This design was run with modified .lib files in place of the original ASAP7 PDK's. Gate delays, capacitances and power were changed (see the excerpt below), so these are not the results of the original ASAP7. The PDK's .lef, .gds and wire RC files are unchanged.

===== src/rtl/chip8_uart_tx.sv =====
// chip8_uart_tx: 8N1 UART transmitter (LSB first) fed by a small byte FIFO.
// Bytes enter through a valid/ready push port and are serialised onto an
// idle-high line. Frames from queued bytes follow each other with no gap.
//
// Handshake: a byte on tx_d is taken on any rising edge where tx_v and
// tx_ready are both high (and resetn is high). tx_ready depends only on the
// FIFO fill level, never on tx_v. Holding tx_v while tx_ready is low does
// nothing. The producer may change tx_d or drop tx_v at any time.
module chip8_uart_tx #(
  parameter int CLKS_PER_BIT = 104,
  parameter int FIFO_AW      = 3
) (
  input  logic       clk,
  input  logic       resetn,
  input  logic [7:0] tx_d,
  input  logic       tx_v,
  output logic       tx_ready,
  output logic       tx,
  output logic       busy
);

  localparam int                 DEPTH     = 1 << FIFO_AW;
  localparam logic [FIFO_AW:0]   DEPTH_C   = DEPTH[FIFO_AW:0];
  localparam logic [FIFO_AW-1:0] PTR_ONE   = 1;
  localparam logic [FIFO_AW:0]   CNT_ONE   = 1;
  localparam logic [15:0]        BAUD_LAST = CLKS_PER_BIT[15:0] - 16'd1;

  typedef enum logic [1:0] {
    S_IDLE,
    S_START,
    S_DATA,
    S_STOP
  } state_e;

  state_e             state_q, state_d;
  logic [15:0]        baud_q, baud_d;
  logic [2:0]         bit_q, bit_d;
  logic [7:0]         sh_q, sh_d;
  logic               line_q, line_d;
  logic [FIFO_AW-1:0] wr_ptr_q, wr_ptr_d;
  logic [FIFO_AW-1:0] rd_ptr_q, rd_ptr_d;
  logic [FIFO_AW:0]   count_q, count_d;
  logic [7:0]         mem_q [DEPTH];

  logic push;
  logic pop;
  logic baud_done;
  logic fifo_nonempty;

  assign tx_ready      = (count_q != DEPTH_C);
  assign push          = tx_v & tx_ready;
  assign fifo_nonempty = (count_q != '0);
  assign baud_done     = (baud_q == BAUD_LAST);
  assign busy          = (state_q != S_IDLE) | fifo_nonempty;
  assign tx            = line_q;

  // Serialiser next state: pops the FIFO head at frame start and walks the
  // start, data and stop bits, each lasting CLKS_PER_BIT cycles.
  always_comb begin
    state_d = state_q;
    baud_d  = baud_q;
    bit_d   = bit_q;
    sh_d    = sh_q;
    line_d  = line_q;
    pop     = 1'b0;
    unique case (state_q)
      S_IDLE: begin
        line_d = 1'b1;
        baud_d = '0;
        bit_d  = '0;
        if (fifo_nonempty) begin
          pop     = 1'b1;
          sh_d    = mem_q[rd_ptr_q];
          line_d  = 1'b0;
          state_d = S_START;
        end
      end
      S_START: begin
        if (baud_done) begin
          baud_d  = '0;
          bit_d   = '0;
          line_d  = sh_q[0];
          state_d = S_DATA;
        end else begin
          baud_d = baud_q + 16'd1;
        end
      end
      S_DATA: begin
        if (baud_done) begin
          baud_d = '0;
          if (bit_q == 3'd7) begin
            line_d  = 1'b1;
            state_d = S_STOP;
          end else begin
            // Line already shows sh[0]; next bit is sh[1] before the shift.
            sh_d   = {1'b0, sh_q[7:1]};
            line_d = sh_q[1];
            bit_d  = bit_q + 3'd1;
          end
        end else begin
          baud_d = baud_q + 16'd1;
        end
      end
      S_STOP: begin
        if (baud_done) begin
          baud_d = '0;
          if (fifo_nonempty) begin
            // Chain straight into the next start bit: no idle gap.
            pop     = 1'b1;
            sh_d    = mem_q[rd_ptr_q];
            line_d  = 1'b0;
            state_d = S_START;
          end else begin
            line_d  = 1'b1;
            state_d = S_IDLE;
          end
        end else begin
          baud_d = baud_q + 16'd1;
        end
      end
      default: begin
        line_d  = 1'b1;
        state_d = S_IDLE;
      end
    endcase
  end

  // FIFO pointer and fill-level next state.
  always_comb begin
    wr_ptr_d = wr_ptr_q;
    rd_ptr_d = rd_ptr_q;
    count_d  = count_q;
    if (push) wr_ptr_d = wr_ptr_q + PTR_ONE;
    if (pop)  rd_ptr_d = rd_ptr_q + PTR_ONE;
    unique case ({push, pop})
      2'b10:   count_d = count_q + CNT_ONE;
      2'b01:   count_d = count_q - CNT_ONE;
      default: count_d = count_q;
    endcase
  end

  // FIFO storage; not reset since the pointers define what is valid.
  always_ff @(posedge clk) begin
    if (resetn && push) mem_q[wr_ptr_q] <= tx_d;
  end

  // State registers with synchronous active-low reset.
  always_ff @(posedge clk) begin
    if (!resetn) begin
      state_q  <= S_IDLE;
      baud_q   <= '0;
      bit_q    <= '0;
      sh_q     <= '0;
      line_q   <= 1'b1;
      wr_ptr_q <= '0;
      rd_ptr_q <= '0;
      count_q  <= '0;
    end else begin
      state_q  <= state_d;
      baud_q   <= baud_d;
      bit_q    <= bit_d;
      sh_q     <= sh_d;
      line_q   <= line_d;
      wr_ptr_q <= wr_ptr_d;
      rd_ptr_q <= rd_ptr_d;
      count_q  <= count_d;
    end
  end

endmodule


===== config.mk =====
export PLATFORM = asap7
export DESIGN_NAME = chip8_uart_tx
export DESIGN_NICKNAME = d
export VERILOG_FILES = /design/src/rtl/chip8_uart_tx.sv
export SDC_FILE = /design/constraint.sdc
export NUM_CORES = 1
export LEC_CHECK = 0
export ABC_AREA = 1
export BUFFER_PORTS_ARGS = -buffer_cell BUFx4_ASAP7_75t_R
export CAP_MARGIN = 5
export CORE_AREA = 1 1 14.9 15.1
export CORNER = TC
export CTS_CLUSTER_DIAMETER = 10
export DETAILED_ROUTE_END_ITERATION = 10
export DIE_AREA = 0 0 15.9 16.1
export PLACE_DENSITY_LB_ADDON = 0.3
export SYNTH_ARGS = -nofsm -noshare
export SYNTH_HDL_FRONTEND = slang
export SYNTH_SLANG_ARGS = --single-unit
export TC_NLDM_LIB_FILES = /design/modified/asap7sc7p5t_AO_RVT_TT_nldm_211120.lib /design/modified/asap7sc7p5t_INVBUF_RVT_TT_nldm_220122.lib /design/modified/asap7sc7p5t_OA_RVT_TT_nldm_211120.lib /design/modified/asap7sc7p5t_SIMPLE_RVT_TT_nldm_211120.lib /design/modified/asap7sc7p5t_SEQ_RVT_TT_nldm_220123.lib

===== constraint.sdc =====
# times in ps, capacitances in fF
create_clock -name clk -period 380 [get_ports clk]
set_clock_uncertainty 15 [all_clocks]
set_input_delay 76 -clock clk [delete_from_list [all_inputs] [get_ports clk]]
set_output_delay 76 -clock clk [all_outputs]
set_load 0.5 [all_outputs]

===== asap7_excerpts/config.mk =====
# Some lines of asap7/config.mk
# The design's config.mk overrides what is set with ?=.
export DONT_USE_CELLS          = *x1p*_ASAP7* *xp*_ASAP7*
export DONT_USE_CELLS          += SDF* ICG*
export IO_PLACER_H             ?= M4
export IO_PLACER_V             ?= M5
export PLACE_DENSITY ?= 0.60
export MIN_ROUTING_LAYER       ?= M2
export MIN_CLK_ROUTING_LAYER   ?= M4
export MAX_ROUTING_LAYER       ?= M7

===== asap7_excerpts/tech.lef =====
# Some lines of asap7/lef/asap7_tech_1x_201209.lef
LAYER M2
  TYPE ROUTING ;
  DIRECTION HORIZONTAL ;
  WIDTH 0.018 ;
  PITCH 0.045 0.036 ;
END M2
LAYER M3
  TYPE ROUTING ;
  DIRECTION VERTICAL ;
  PITCH 0.036 ;
  WIDTH 0.018 ;
END M3
LAYER M4
  TYPE ROUTING ;
  DIRECTION HORIZONTAL ;
  PITCH 0.048 ;
  WIDTH 0.024 ;
END M4
LAYER M5
  TYPE ROUTING ;
  DIRECTION VERTICAL ;
  PITCH 0.048 ;
  WIDTH 0.024 ;
END M5
LAYER M6
  TYPE ROUTING ;
  DIRECTION HORIZONTAL ;
  PITCH 0.064 ;
  WIDTH 0.032 ;
END M6
LAYER M7
  TYPE ROUTING ;
  DIRECTION VERTICAL ;
  PITCH 0.064 ;
  WIDTH 0.032 ;
  TYPE ROUTING ;
  DIRECTION VERTICAL ;
END M7
# Some lines of asap7/lef/asap7sc7p5t_28_R_1x_220121a.lef
SITE asap7sc7p5t
  CLASS CORE ;
  SIZE 0.054 BY 0.270 ;
END asap7sc7p5t

===== asap7_excerpts/setRC.tcl =====
# Some lines of asap7/setRC.tcl
# Resistance in kohm and capacitance in fF, per um of wire. Final timing uses extracted values instead.
set_layer_rc -layer M2 -resistance 4.62311E-02 -capacitance 1.84542E-01
set_layer_rc -layer M3 -resistance 3.63251E-02 -capacitance 1.53955E-01
set_layer_rc -layer M4 -resistance 2.03083E-02 -capacitance 1.89434E-01
set_layer_rc -layer M5 -resistance 1.93005E-02 -capacitance 1.71593E-01
set_layer_rc -layer M6 -resistance 1.18619E-02 -capacitance 1.76146E-01
set_layer_rc -layer M7 -resistance 1.25311E-02 -capacitance 1.47030E-01
set_wire_rc -signal -resistance 3.23151E-02 -capacitance 1.73323E-01
set_wire_rc -clock -resistance 5.13971E-02 -capacitance 1.44549E-01

===== asap7_excerpts/modified/cells.lib =====
/* modified .lib: these are not the original PDK's values */
/* An excerpt, not the whole library; the values are the modified ones that the flow read. It holds,
   for a selection of cell families, the type with the most total area after synthesis of the first
   run. It also covers part of the worst setup path after layout of the first run. Some of that
   path's arcs have their delay table, with only the index points near the path's slews and loads.
   Of an arc's conditions, only those that set its delay on the path are kept. The other tables are
   samples, cut to their first index points. Units and nominal conditions, the same in each file,
   are given once. Other cells, attributes and tables are omitted. */
/* /design/modified/asap7sc7p5t_AO_RVT_TT_nldm_211120.lib (modified) */
library (asap7sc7p5t_AO_RVT_TT_nldm_211120) {
  delay_model : table_lookup;
  capacitive_load_unit (1,ff);
  leakage_power_unit : "1pW";
  time_unit : "1ps";
  voltage_unit : "1V";
  input_threshold_pct_fall : 50;
  input_threshold_pct_rise : 50;
  nom_voltage : 0.7;
  output_threshold_pct_fall : 50;
  output_threshold_pct_rise : 50;
  slew_lower_threshold_pct_fall : 10;
  slew_lower_threshold_pct_rise : 10;
  slew_upper_threshold_pct_fall : 90;
  slew_upper_threshold_pct_rise : 90;
  lu_table_template (delay_template_7x7_x1) {
    variable_1 : input_net_transition;
    variable_2 : total_output_net_capacitance;
  }
  power_lut_template (power_template_7x7_x1) {
    variable_1 : input_transition_time;
    variable_2 : total_output_net_capacitance;
  }
  cell (AO21x1_ASAP7_75t_R) {
    area : 0.08748;
    leakage_power () {
      value : 143.173;
    }
    pin (Y) {
      direction : output;
      function : "(A1 * A2) + (B)";
      timing () {
        related_pin : "B";
        timing_sense : positive_unate;
        timing_type : combinational;
        when : "(!A1 * A2)";
        cell_rise (delay_template_7x7_x1) {
          index_1 ("5, 10");
          index_2 ("5.76, 11.52");
          values ( \
            "32.4074, 54.0054", \
            "34.1116, 55.721" \
          );
        }
      }
      internal_power () {
        related_pin : "B";
        when : "(!A1 * !A2)";
        rise_power (power_template_7x7_x1) {
          index_1 ("5, 10, 20");
          index_2 ("0.72, 1.44, 2.88");
          values ( \
            "0.146554, 0.152433, 0.157245", \
            "0.140522, 0.146069, 0.151058", \
            "0.134612, 0.139287, 0.145583" \
          );
        }
      }
    }
    pin (A1) {
      direction : input;
      capacitance : 0.489302;
      rise_capacitance : 0.489302;
      fall_capacitance : 0.481782;
    }
    pin (A2) {
      direction : input;
      capacitance : 0.501618;
      rise_capacitance : 0.501618;
      fall_capacitance : 0.501257;
    }
    pin (B) {
      direction : input;
      capacitance : 0.502249;
      rise_capacitance : 0.496769;
      fall_capacitance : 0.502249;
    }
  }
}
/* /design/modified/asap7sc7p5t_INVBUF_RVT_TT_nldm_220122.lib (modified) */
library (asap7sc7p5t_INVBUF_RVT_TT_nldm_211120) {
  lu_table_template (delay_template_7x7_x1) {
    variable_1 : input_net_transition;
    variable_2 : total_output_net_capacitance;
  }
  cell (BUFx2_ASAP7_75t_R) {
    area : 0.0729;
    leakage_power () {
      value : 246.931;
    }
    pin (Y) {
      direction : output;
      function : "A";
      timing () {
        related_pin : "A";
        timing_sense : positive_unate;
        timing_type : combinational;
        cell_rise (delay_template_7x7_x1) {
          index_1 ("5, 10");
          index_2 ("1.44, 2.88");
          values ( \
            "15.9394, 19.0601", \
            "17.6125, 20.6677" \
          );
        }
      }
    }
    pin (A) {
      direction : input;
      capacitance : 0.475508;
      rise_capacitance : 0.475508;
      fall_capacitance : 0.475465;
    }
  }
  cell (INVx1_ASAP7_75t_R) {
    area : 0.04374;
    leakage_power () {
      value : 58.8326;
    }
    pin (Y) {
      direction : output;
      function : "!A";
    }
    pin (A) {
      direction : input;
      capacitance : 0.545537;
      rise_capacitance : 0.545537;
      fall_capacitance : 0.545289;
    }
  }
  cell (INVx2_ASAP7_75t_R) {
    area : 0.05832;
    pin (Y) {
      direction : output;
      function : "!A";
      timing () {
        related_pin : "A";
        timing_sense : negative_unate;
        timing_type : combinational;
        cell_fall (delay_template_7x7_x1) {
          index_1 ("40, 80");
          index_2 ("5.76, 11.52");
          values ( \
            "20.5968, 29.5486", \
            "27.7444, 39.7545" \
          );
        }
      }
    }
    pin (A) {
      direction : input;
      capacitance : 1.04967;
      rise_capacitance : 1.04967;
      fall_capacitance : 1.04862;
    }
  }
}
/* /design/modified/asap7sc7p5t_OA_RVT_TT_nldm_211120.lib (modified) */
library (asap7sc7p5t_OA_RVT_TT_nldm_211120) {
  lu_table_template (delay_template_7x7_x1) {
    variable_1 : input_net_transition;
    variable_2 : total_output_net_capacitance;
  }
  cell (OA21x2_ASAP7_75t_R) {
    area : 0.10206;
    leakage_power () {
      value : 268.511;
    }
    pin (Y) {
      direction : output;
      function : "(A1 * B) + (A2 * B)";
      timing () {
        related_pin : "A1";
        timing_sense : positive_unate;
        timing_type : combinational;
        cell_rise (delay_template_7x7_x1) {
          index_1 ("5, 10, 20");
          index_2 ("1.44, 2.88");
          values ( \
            "25.8729, 30.3966", \
            "27.7385, 32.2591", \
            "31.7989, 36.2509" \
          );
        }
      }
    }
    pin (A1) {
      direction : input;
      capacitance : 0.465935;
      rise_capacitance : 0.459602;
      fall_capacitance : 0.465935;
    }
    pin (A2) {
      direction : input;
      capacitance : 0.491308;
      rise_capacitance : 0.490496;
      fall_capacitance : 0.491308;
    }
    pin (B) {
      direction : input;
      capacitance : 0.481029;
      rise_capacitance : 0.481029;
      fall_capacitance : 0.474693;
    }
  }
}
/* /design/modified/asap7sc7p5t_SIMPLE_RVT_TT_nldm_211120.lib (modified) */
library (asap7sc7p5t_SIMPLE_RVT_TT_nldm_211120) {
  lu_table_template (delay_template_7x7_x1) {
    variable_1 : input_net_transition;
    variable_2 : total_output_net_capacitance;
  }
  power_lut_template (power_template_7x7_x1) {
    variable_1 : input_transition_time;
    variable_2 : total_output_net_capacitance;
  }
  cell (AND2x2_ASAP7_75t_R) {
    area : 0.08748;
    leakage_power () {
      value : 185.735;
    }
    pin (Y) {
      direction : output;
      function : "(A * B)";
      timing () {
        related_pin : "B";
        timing_sense : positive_unate;
        timing_type : combinational;
        cell_rise (delay_template_7x7_x1) {
          index_1 ("5, 10, 20");
          index_2 ("1.44, 2.88");
          values ( \
            "18.8058, 22.3097", \
            "20.4107, 23.908", \
            "23.3674, 26.8388" \
          );
        }
      }
    }
    pin (A) {
      direction : input;
      capacitance : 0.507492;
      rise_capacitance : 0.507492;
      fall_capacitance : 0.493608;
    }
    pin (B) {
      direction : input;
      capacitance : 0.552638;
      rise_capacitance : 0.552326;
      fall_capacitance : 0.552638;
    }
  }
  cell (FAx1_ASAP7_75t_R) {
    area : 0.20412;
    leakage_power () {
      value : 362.843;
    }
    pin (CON) {
      direction : output;
      function : "(!A * !B) + (!A * !CI) + (!B * !CI)";
      timing () {
        related_pin : "A";
        timing_sense : negative_unate;
        timing_type : combinational;
        cell_rise (delay_template_7x7_x1) {
          index_1 ("5, 10");
          index_2 ("0.72, 1.44, 2.88");
          values ( \
            "15.932, 20.6056, 29.9017", \
            "17.2591, 21.9773, 31.262" \
          );
        }
      }
    }
    pin (SN) {
      direction : output;
      function : "(A * B * !CI) + (A * !B * CI) + (!A * B * CI) + (!A * !B * !CI)";
    }
    pin (A) {
      direction : input;
      capacitance : 1.75388;
      rise_capacitance : 1.75036;
      fall_capacitance : 1.75388;
    }
    pin (B) {
      direction : input;
      capacitance : 1.91684;
      rise_capacitance : 1.91603;
      fall_capacitance : 1.91684;
    }
    pin (CI) {
      direction : input;
      capacitance : 1.43468;
      rise_capacitance : 1.43261;
      fall_capacitance : 1.43468;
    }
  }
  cell (NAND2x1_ASAP7_75t_R) {
    area : 0.08748;
    leakage_power () {
      value : 197.981;
    }
    pin (Y) {
      direction : output;
      function : "(!A) + (!B)";
      timing () {
        related_pin : "A";
        timing_sense : negative_unate;
        timing_type : combinational;
        cell_rise (delay_template_7x7_x1) {
          index_1 ("5, 10");
          index_2 ("0.72, 1.44");
          values ( \
            "8.92431, 11.4735", \
            "10.3995, 13.0324" \
          );
        }
      }
      internal_power () {
        related_pin : "B";
        rise_power (power_template_7x7_x1) {
          index_1 ("5, 10, 20");
          index_2 ("0.72, 1.44, 2.88");
          values ( \
            "0.380034, 0.395152, 0.407396", \
            "0.365083, 0.376928, 0.390628", \
            "0.350293, 0.359305, 0.372957" \
          );
        }
      }
    }
    pin (A) {
      direction : input;
      capacitance : 0.881263;
      rise_capacitance : 0.881263;
      fall_capacitance : 0.849034;
    }
    pin (B) {
      direction : input;
      capacitance : 0.881395;
      rise_capacitance : 0.88007;
      fall_capacitance : 0.881395;
    }
  }
  cell (NOR2x1_ASAP7_75t_R) {
    area : 0.08748;
    leakage_power () {
      value : 141.148;
    }
    pin (Y) {
      direction : output;
      function : "(!A * !B)";
      timing () {
        related_pin : "A";
        timing_sense : negative_unate;
        timing_type : combinational;
        cell_fall (delay_template_7x7_x1) {
          index_1 ("20, 40, 80");
          index_2 ("1.44, 2.88");
          values ( \
            "21.5191, 27.8993", \
            "28.8068, 36.7652", \
            "38.5251, 49.5159" \
          );
        }
      }
    }
    pin (A) {
      direction : input;
      capacitance : 0.941278;
      rise_capacitance : 0.905918;
      fall_capacitance : 0.941278;
    }
    pin (B) {
      direction : input;
      capacitance : 0.956149;
      rise_capacitance : 0.956149;
      fall_capacitance : 0.953827;
    }
  }
  cell (OR2x2_ASAP7_75t_R) {
    area : 0.08748;
    pin (Y) {
      direction : output;
      function : "(A) + (B)";
      timing () {
        related_pin : "B";
        timing_sense : positive_unate;
        timing_type : combinational;
        cell_fall (delay_template_7x7_x1) {
          index_1 ("40, 80");
          index_2 ("1.44, 2.88");
          values ( \
            "23.9516, 26.4542", \
            "29.9916, 32.6059" \
          );
        }
      }
    }
    pin (A) {
      direction : input;
      capacitance : 0.435777;
      rise_capacitance : 0.426094;
      fall_capacitance : 0.435777;
    }
    pin (B) {
      direction : input;
      capacitance : 0.447857;
      rise_capacitance : 0.447857;
      fall_capacitance : 0.446821;
    }
  }
  cell (OR3x1_ASAP7_75t_R) {
    area : 0.08748;
    leakage_power () {
      value : 215.355;
    }
    pin (Y) {
      direction : output;
      function : "(A) + (B) + (C)";
    }
    pin (A) {
      direction : input;
      capacitance : 0.508698;
      rise_capacitance : 0.508698;
      fall_capacitance : 0.506894;
    }
    pin (B) {
      direction : input;
      capacitance : 0.475633;
      rise_capacitance : 0.465899;
      fall_capacitance : 0.475633;
    }
    pin (C) {
      direction : input;
      capacitance : 0.475879;
      rise_capacitance : 0.465237;
      fall_capacitance : 0.475879;
    }
  }
  cell (XOR2x2_ASAP7_75t_R) {
    area : 0.16038;
    leakage_power () {
      value : 392.444;
    }
    pin (Y) {
      direction : output;
      function : "(A * !B) + (!A * B)";
      timing () {
        related_pin : "A";
        timing_sense : positive_unate;
        timing_type : combinational;
        when : "!B";
        cell_rise (delay_template_7x7_x1) {
          index_1 ("5, 10, 20");
          index_2 ("1.44, 2.88");
          values ( \
            "16.1261, 18.861", \
            "16.9706, 19.7037", \
            "18.5365, 21.2568" \
          );
        }
      }
    }
    pin (A) {
      direction : input;
      capacitance : 0.663003;
      rise_capacitance : 0.604186;
      fall_capacitance : 0.663003;
    }
    pin (B) {
      direction : input;
      capacitance : 0.699862;
      rise_capacitance : 0.699862;
      fall_capacitance : 0.694323;
    }
  }
}
/* /design/modified/asap7sc7p5t_SEQ_RVT_TT_nldm_220123.lib (modified) */
library (asap7sc7p5t_SEQ_RVT_TT_nldm_220123) {
  lu_table_template (delay_template_7x7) {
    variable_1 : input_net_transition;
    variable_2 : total_output_net_capacitance;
  }
  power_lut_template (passive_power_template_7x1) {
    variable_1 : input_transition_time;
  }
  cell (DFFHQNx1_ASAP7_75t_R) {
    area : 0.2916;
    leakage_power () {
      value : 337.713;
    }
    pin (QN) {
      direction : output;
      function : "IQN";
      timing () {
        related_pin : "CLK";
        timing_sense : non_unate;
        timing_type : rising_edge;
        cell_rise (delay_template_7x7) {
          index_1 ("20, 40");
          index_2 ("2.88, 5.76, 11.52");
          values ( \
            "60.1585, 72.534, 94.514", \
            "65.1886, 77.56, 99.5528" \
          );
        }
      }
    }
    pin (CLK) {
      direction : input;
      capacitance : 0.34181;
      rise_capacitance : 0.341616;
      fall_capacitance : 0.34181;
      internal_power () {
        when : "(!D * !QN)";
        fall_power (passive_power_template_7x1) {
          index_1 ("5, 10, 20");
          values ( \
            "0.877971, 0.87272, 0.863694" \
          );
        }
      }
    }
    pin (D) {
      direction : input;
      capacitance : 0.402352;
      rise_capacitance : 0.402352;
      fall_capacitance : 0.400108;
    }
    ff (IQN,IQNN) {
      clocked_on : "CLK";
      next_state : "!D";
    }
  }
}

# results with the modified .lib
* Cells and area after synthesis of the first run, for the excerpt's cell types
Instances and area:
- DFFHQNx1 | count 107, total area 31.201 sq um
- AO21x1 | count 108, total area 9.448 sq um
- NAND2x1 | count 78, total area 6.823 sq um
- OA21x2 | count 41, total area 4.184 sq um
- INVx1 | count 92, total area 4.024 sq um
- AND2x2 | count 42, total area 3.674 sq um
- OR3x1 | count 34, total area 2.974 sq um
- NOR2x1 | count 23, total area 2.012 sq um
- BUFx2 | count 26, total area 1.895 sq um
- OR2x2 | count 11, total area 0.962 sq um
- XOR2x2 | count 4, total area 0.642 sq um
- FAx1 | count 1, total area 0.204 sq um
- INVx2 | count 2, total area 0.117 sq um
- types not in the excerpt (9) | count 65, total area 7.684 sq um
- total | count 634, total area 75.845 sq um

* Worst setup path after layout of the first run, arc by arc
Extracted parasitics: loads include the wires, and delays are computed at the effective capacitance, not at the whole load.
Launch: kind register to register, clock arrival at the launching flip-flop 59.7 ps
Arcs:
- DFFHQNx1 | pins CLK to QN, transitions rise to rise, wire delay to the input 0.0 ps, input transition 24.8 ps, fanout 11, output load 7.69 fF, cell delay 80.8 ps, arrival at the output 140.5 ps
- NOR2x1 | pins A to Y, transitions rise to fall, wire delay to the input 0.4 ps, input transition 74.2 ps, fanout 3, output load 1.91 fF, cell delay 40.5 ps, arrival at the output 181.3 ps
- OR2x2 | pins B to Y, transitions fall to fall, wire delay to the input 0.2 ps, input transition 42.1 ps, fanout 2, output load 1.48 fF, cell delay 24.3 ps, arrival at the output 205.8 ps
- AND2x2 | pins A to Y, transitions fall to fall, wire delay to the input 0.0 ps, input transition 8.7 ps, fanout 3, output load 2.35 fF, cell delay 22.5 ps, arrival at the output 228.4 ps
- INVx1 | pins A to Y, transitions fall to rise, wire delay to the input 0.1 ps, input transition 12.8 ps, fanout 2, output load 1.28 fF, cell delay 10.1 ps, arrival at the output 238.5 ps
- AND2x2 | pins B to Y, transitions rise to rise, wire delay to the input 0.1 ps, input transition 12.8 ps, fanout 1, output load 0.56 fF, cell delay 19.1 ps, arrival at the output 257.7 ps
- AO21x1 | pins B to Y, transitions rise to rise, wire delay to the input 0.0 ps, input transition 7.8 ps, fanout 8, output load 7.58 fF, cell delay 39.6 ps, arrival at the output 297.4 ps
- INVx2 | pins A to Y, transitions rise to fall, wire delay to the input 0.8 ps, input transition 69.9 ps, fanout 9, output load 9.98 fF, cell delay 33.8 ps, arrival at the output 332.0 ps
- OR2x2 | pins B to Y, transitions fall to fall, wire delay to the input 0.7 ps, input transition 44.2 ps, fanout 1, output load 1.07 fF, cell delay 23.9 ps, arrival at the output 356.6 ps
- AOI21x1 | pins A1 to Y, transitions fall to rise, wire delay to the input 0.0 ps, input transition 7.8 ps, fanout 1, output load 0.48 fF, cell delay 9.0 ps, arrival at the output 365.6 ps
At the end point: arrival 365.6 ps, required time 412.7 ps, slack 47.1 ps

# results with the modified .lib
==> results of run 1 <==
## critical path: stages, from the launching register on
cell and delay [ps]:
DFFHQNx1 81, NOR2x1 40, OR2x2 24, AND2x2 23, INVx1 10, AND2x2 19
AO21x1 40, INVx2 34, OR2x2 24, AOI21x1 9
## cell usage after synthesis
master	n	share of area
NAND2x1	78	0.090
OA21x2	41	0.055
OR3x1	34	0.039
XOR2x2	4	0.0085
AND3x1	9	0.010
OR4x1	8	0.011
OA211x2	4	0.0062
AOI21x1	18	0.028
INVx2	2	0.0015
FAx1	1	0.0027
AND2x2	42	0.048
OR2x2	11	0.013
OAI21x1	12	0.018
BUFx2	26	0.025
NOR2x1	23	0.027
DFFHQNx1	107	0.41
BUFx3	2	0.0023
INVx1	92	0.053
AOI221x1	1	0.0027
AO21x1	108	0.12
NOR2x2	2	0.0038
NAND3x1	9	0.019
## per-stage QoR
stage	utilization	cell area, um2	setup WS, ps	instances	total power [W]
CTS	0.420	80.0	48.1	741	0.00158
finish	0.420	80.0	47.1	741	0.00158
detailed placement	0.412	78.4	50.1	725	0.00141
global route	0.420	80.0	33.7	741	0.00162
floorplan	-	75.8	85.9	634	0.00137
global placement	0.412	78.4	57.4	725	0.00141
## state kept, by name, indices dropped and copies added, names as in the netlist, named ones only
signal	count
baud_q	16
bit_q	3
count_q	4
mem_q	64
rd_ptr_q	3
sh_q	8
state_q	2
tx	1
wr_ptr_q	3
## cells by family (layout without fill, tap and decap cells)
family,count (synthesis),after routing,share of synthesized area
xor+xnor,4,4,0.00846
compound gates,184,184,0.235
buf+inv,122,127,0.0819
flops,107,107,0.411
simple gates,216,216,0.261
fa+ha+maj,1,1,0.00269
## how the worst max path moves through the flow
| stage | startpoint | to | slack, ps | depth (start not counted) |
|---|---|---|---|---|
| 2_1_floorplan | baud_q[0] | baud_q[7] | 86 | 7 |
| 3_3_place_gp | state_q[1] | sh_q[1] | 57 | 9 |
| 3_5_place_dp | state_q[1] | sh_q[1] | 50 | 9 |
| 4_1_cts | state_q[1] | sh_q[1] | 48 | 9 |
| 5_1_grt | state_q[1] | sh_q[1] | 34 | 9 |
| 6_report | state_q[1] | sh_q[1] | 47 | 9 |
## power breakdown
group,leakage [nW],total (W),switching (W),internal (W)
combinational,68.2,0.000619,0.000218,0.000401
clock,2.83,0.000188,0.0000978,0.0000904
sequential,34.9,0.000770,0.0000409,0.000729
## cell type report
cell class / instances / area, um2 / share of cell area
flip-flops and latches: 107 / 31.2 / 0.390
multi-input cells: 405 / 38.4 / 0.480
inverters: 94 / 4.14 / 0.0518
clock buffers: 9 / 0.919 / 0.0115
clock inverters: 7 / 0.642 / 0.00802
well taps: 102 / 2.97 / 0.0372
repair buffers: 17 / 1.68 / 0.0210
## layer usage
metal / GRT usage / vias to the layer above
M4: 0.0155 / 21
M2: 0.155 / 2598
M1: - / 2039
M7: 0 / -
M3: 0.124 / 172
M6: 0 / 0
M5: 0.0193 / 0
==> out/metrics.cfg, run 1 <==
[placement]
place.port_buffers=13
gp_congestion=0.558
dp_hpwl_um=941

[cts]
worstSkewPairLatency_ps=61
cts_resized=0
numClockSinks=107
cts_setup_buffers=0
clock_tree.root_cell=BUFx4
cts_hold_buf=0
cts_tree=built
cts_made_buffers=9
h-tree-depth=3
cts_max_path_buffers=2
clk_pin_slew_worst_paths_ps=25

[global_route]
grt_pass1_wl_mm=2.12
grt_overflow=0
grt_pass1_vias=4414
grt_max_degree=40
track_usage=0.0643

[sta]
tightest_slew_ps=144
fin_crit_sh=0.876
grt_setup_unrepaired=no
holdWs_ps=26.9
max_slew_margin=0.548
min_period_ps=333
finalHoldViolCount=0
fin_tns_setup_ps=0
slew_violations=0
fmax_ghz=3.00
setup_viol_count_final=0

[detailed_routing]
m2_length_um=570
top_layer=M5
drc=0
dr.pass1.iters=4
wl_m3_um=628
via_count=4830
postRouteAntennaNets=0
viasPerCell=6.52
first_iter_violations=71
wl_per_cell_um=1.76
wl_m4_um=79
wirelength_mm=1.31

[worst_setup_path]
worstPathArrival_ps=366
rr_startpoint=state_q[1]
start_kind=register
crit_type=register to register
cp.required_ps=413
r2r_slack_ps=47
reg2reg_depth=9
cp_max_fo=11
end_kind=register
rr_endpoint=sh_q[1]

[pwr]
p_per_area_nw_per_um2=19700
ir_worst_vdd_uv=3420
leakage_nw=106

[outcome]
outcome=completed

[die]
coreArea_um2=190
die_w_um=15.9
start_util=0.398
ios=14
fp-row-count=51
die_h_um=16.1
dieArea_um2=256

[min_path]
holdPathStages=3
holdPathEnd=count_q[3]
worstHoldStart=resetn
hp-class=input port to register

[layout]
layout-drive-gt1-share=0.218
layout_commonest_cell=AO21x1
mostFrequentLayoutCells=AO21x1, DFFHQNx1, INVx1
layout.nets=646
syn_to_final_growth_pct=5.46
n_fill_cell=957
antennaDiodeCount=0

[yosys]
synthesis.area_um2=75.8
synth_cell_types=22
synth_nets=646
yosys_warnings=1
synth_seq_cells=107
synth-seq-area-share=0.411
avgSynthCellArea_um2=0.120
synth_cells=634

[run]
cap_violations=0

No activity file was read; power rests on OpenSTA's default activity.
==> run 2, diff against run 1 <==
--- a/config.mk
+++ b/config.mk
@@ -14,6 +14,7 @@
 export DETAILED_ROUTE_END_ITERATION = 10
 export DIE_AREA = 0 0 15.9 16.1
 export PLACE_DENSITY_LB_ADDON = 0.3
+export REMOVE_ABC_BUFFERS = 1
 export SYNTH_ARGS = -nofsm -noshare
 export SYNTH_HDL_FRONTEND = slang
 export SYNTH_SLANG_ARGS = --single-unit
# results with the modified .lib
==> run 2 against run 1 <==
  * Via count up 0.93%
  * Final cell count is the same
  * Worst setup slack gained 0.84 ps
  * Non-clock buffer count is the same
  * Die area unchanged
  * Critical endpoint unchanged
==> out/metrics.cfg, run 2 (same netlist as run 1, synthesis figures left out) <==
[die]
ios=14  ; unchanged
fp-row-count=51  ; unchanged
die_h_um=16.1  ; unchanged
start_util=0.398  ; unchanged
die_w_um=15.9  ; unchanged
dieArea_um2=256  ; unchanged
coreArea_um2=190  ; unchanged

[worst_setup_path]
cp_max_fo=11  ; unchanged
crit_type=register to register
cp.required_ps=412  ; about the same
rr_endpoint=sh_q[1]
reg2reg_depth=9  ; unchanged
r2r_slack_ps=48  ; about the same
rr_startpoint=state_q[1]
end_kind=register
startpoint=state_q[1]
worstPathArrival_ps=364  ; about the same
start_kind=register

[sta]
grt_setup_unrepaired=no
max_slew_margin=0.521  ; -0.0278
fin_crit_sh=0.874  ; -0.00221
setup_viol_count_final=0  ; unchanged
finalHoldViolCount=0  ; unchanged
fmax_ghz=3.01  ; +0.25%
min_period_ps=332  ; -0.839 ps
tightest_slew_ps=153  ; +8.91 ps
slew_violations=0  ; unchanged
fin_tns_setup_ps=0  ; unchanged

[cts]
cts_tree=built
cts_hold_buf=0  ; unchanged
cts_made_buffers=9  ; unchanged
cts_resized=0  ; unchanged
cts_max_path_buffers=2  ; unchanged
cts_setup_buffers=0  ; unchanged
clk_pin_slew_worst_paths_ps=27  ; +2 ps
numClockSinks=107  ; unchanged
clock_tree.root_cell=BUFx4
h-tree-depth=3  ; unchanged
worstSkewPairLatency_ps=61  ; about the same

[global_route]
grt_pass1_vias=4646  ; +5.3%
grt_max_degree=40  ; unchanged
grt_pass1_wl_mm=2.18  ; +2.8%
track_usage=0.0656  ; +0.00127
grt_overflow=0  ; unchanged

[layout]
instances_no_fill=741  ; unchanged
seq_area_um2=31.2  ; unchanged
largest_register=mem_q
top_regs=mem_q x64, baud_q x16, sh_q x8
antennaDiodeCount=0  ; unchanged
largest_register_ff_count=64  ; unchanged
final_area_um2=80.1  ; +0.15%
syn_to_final_growth_pct=5.61
mostFrequentLayoutCells=AO21x1, DFFHQNx1, INVx1
layout.nets=646  ; unchanged
n_fill_cell=944  ; -1.4%
multiInputGateArea_um2=38.4  ; unchanged
layout_commonest_cell=AO21x1
layout-drive-gt1-share=0.218  ; unchanged

[detailed_routing]
viasPerCell=6.58  ; +0.93%
wirelength_mm=1.32  ; +1.4%
via_count=4875  ; +0.93%
drc=0  ; unchanged
postRouteAntennaNets=0  ; unchanged
dr.pass1.iters=4  ; unchanged
first_iter_violations=69  ; -2.8%
wl_per_cell_um=1.79  ; +1.4%

[run]
cap_violations=0  ; unchanged

[placement]
gp_congestion=0.568  ; +1.8%
dp_hpwl_um=928  ; -1.4%
place.port_buffers=13  ; unchanged
placed_cell_area_um2=78.4  ; unchanged
dp.cells=725  ; unchanged

[pwr]
ir_worst_vdd_uv=4040  ; +18%
leakage_nw=107  ; +0.52%
p_per_area_nw_per_um2=19900  ; +1.0%

[min_path]
worstHoldStart=tx_d[4]
holdPathEnd=mem_q[6][4]
hp-class=input port to register
holdPathStages=2  ; -1

[outcome]
outcome=completed

==> run 2: metrics by stage <==
stage | setup slack, ps | total power [W] | hold slack (ps) | utilization
after floorplan | 5.30 | 0.00134 | 34.7 | -
after global placement | 59.2 | 0.00140 | 40.6 | 0.412
after detailed placement | 49.8 | 0.00141 | 39.2 | 0.412
after CTS | 50.7 | 0.00160 | 28.4 | 0.421
after global routing | 37.7 | 0.00164 | 26.3 | 0.421
final | 47.9 | 0.00160 | 30.2 | 0.421
==> run 2: cell type report <==
class | count | share of cell area
multi-input cells | 405 | 0.480
flip-flops and latches | 107 | 0.390
inverters | 94 | 0.0517
well taps | 102 | 0.0371
repair buffers | 17 | 0.0209
clock buffers | 12 | 0.0167
clock inverters | 4 | 0.00419
==> run 2: how the worst max path moves through the flow <==
stage	endpoint	slack [ps]	cells past startpoint
floorplan	sh_q[7]	5	6
global placement	sh_q[1]	59	9
detailed placement	sh_q[1]	50	9
CTS	sh_q[1]	51	9
global route	sh_q[1]	38	9
finish	sh_q[1]	48	9
==> run 2: per-layer routing <==
metal	global-route usage	vias up	wire, um
M1	-	2039	-
M2	0.159	2648	579
M3	0.127	172	640
M4	0.0192	16	83
M5	0.0152	0	19
M6	0	0	0
M7	0	-	0
==> run 2: critical path, stage by stage, from the launching register on <==
cell      delay, ps
DFFHQNx1         81
NOR2x1           40
OR2x2            24
AND2x2           23
INVx1            10
AND2x2           19
AO21x1           39
INVx2            33
OR2x2            24
AOI21x1           9
==> run 2: where the power goes <==
group / switching [W] / internal (W) / leakage (nW)
clock network: 0.0000898 / 0.000120 / 3.37
logic: 0.000216 / 0.000400 / 68.2
registers: 0.0000402 / 0.000730 / 34.9
total: 0.000346 / 0.00125 / 107
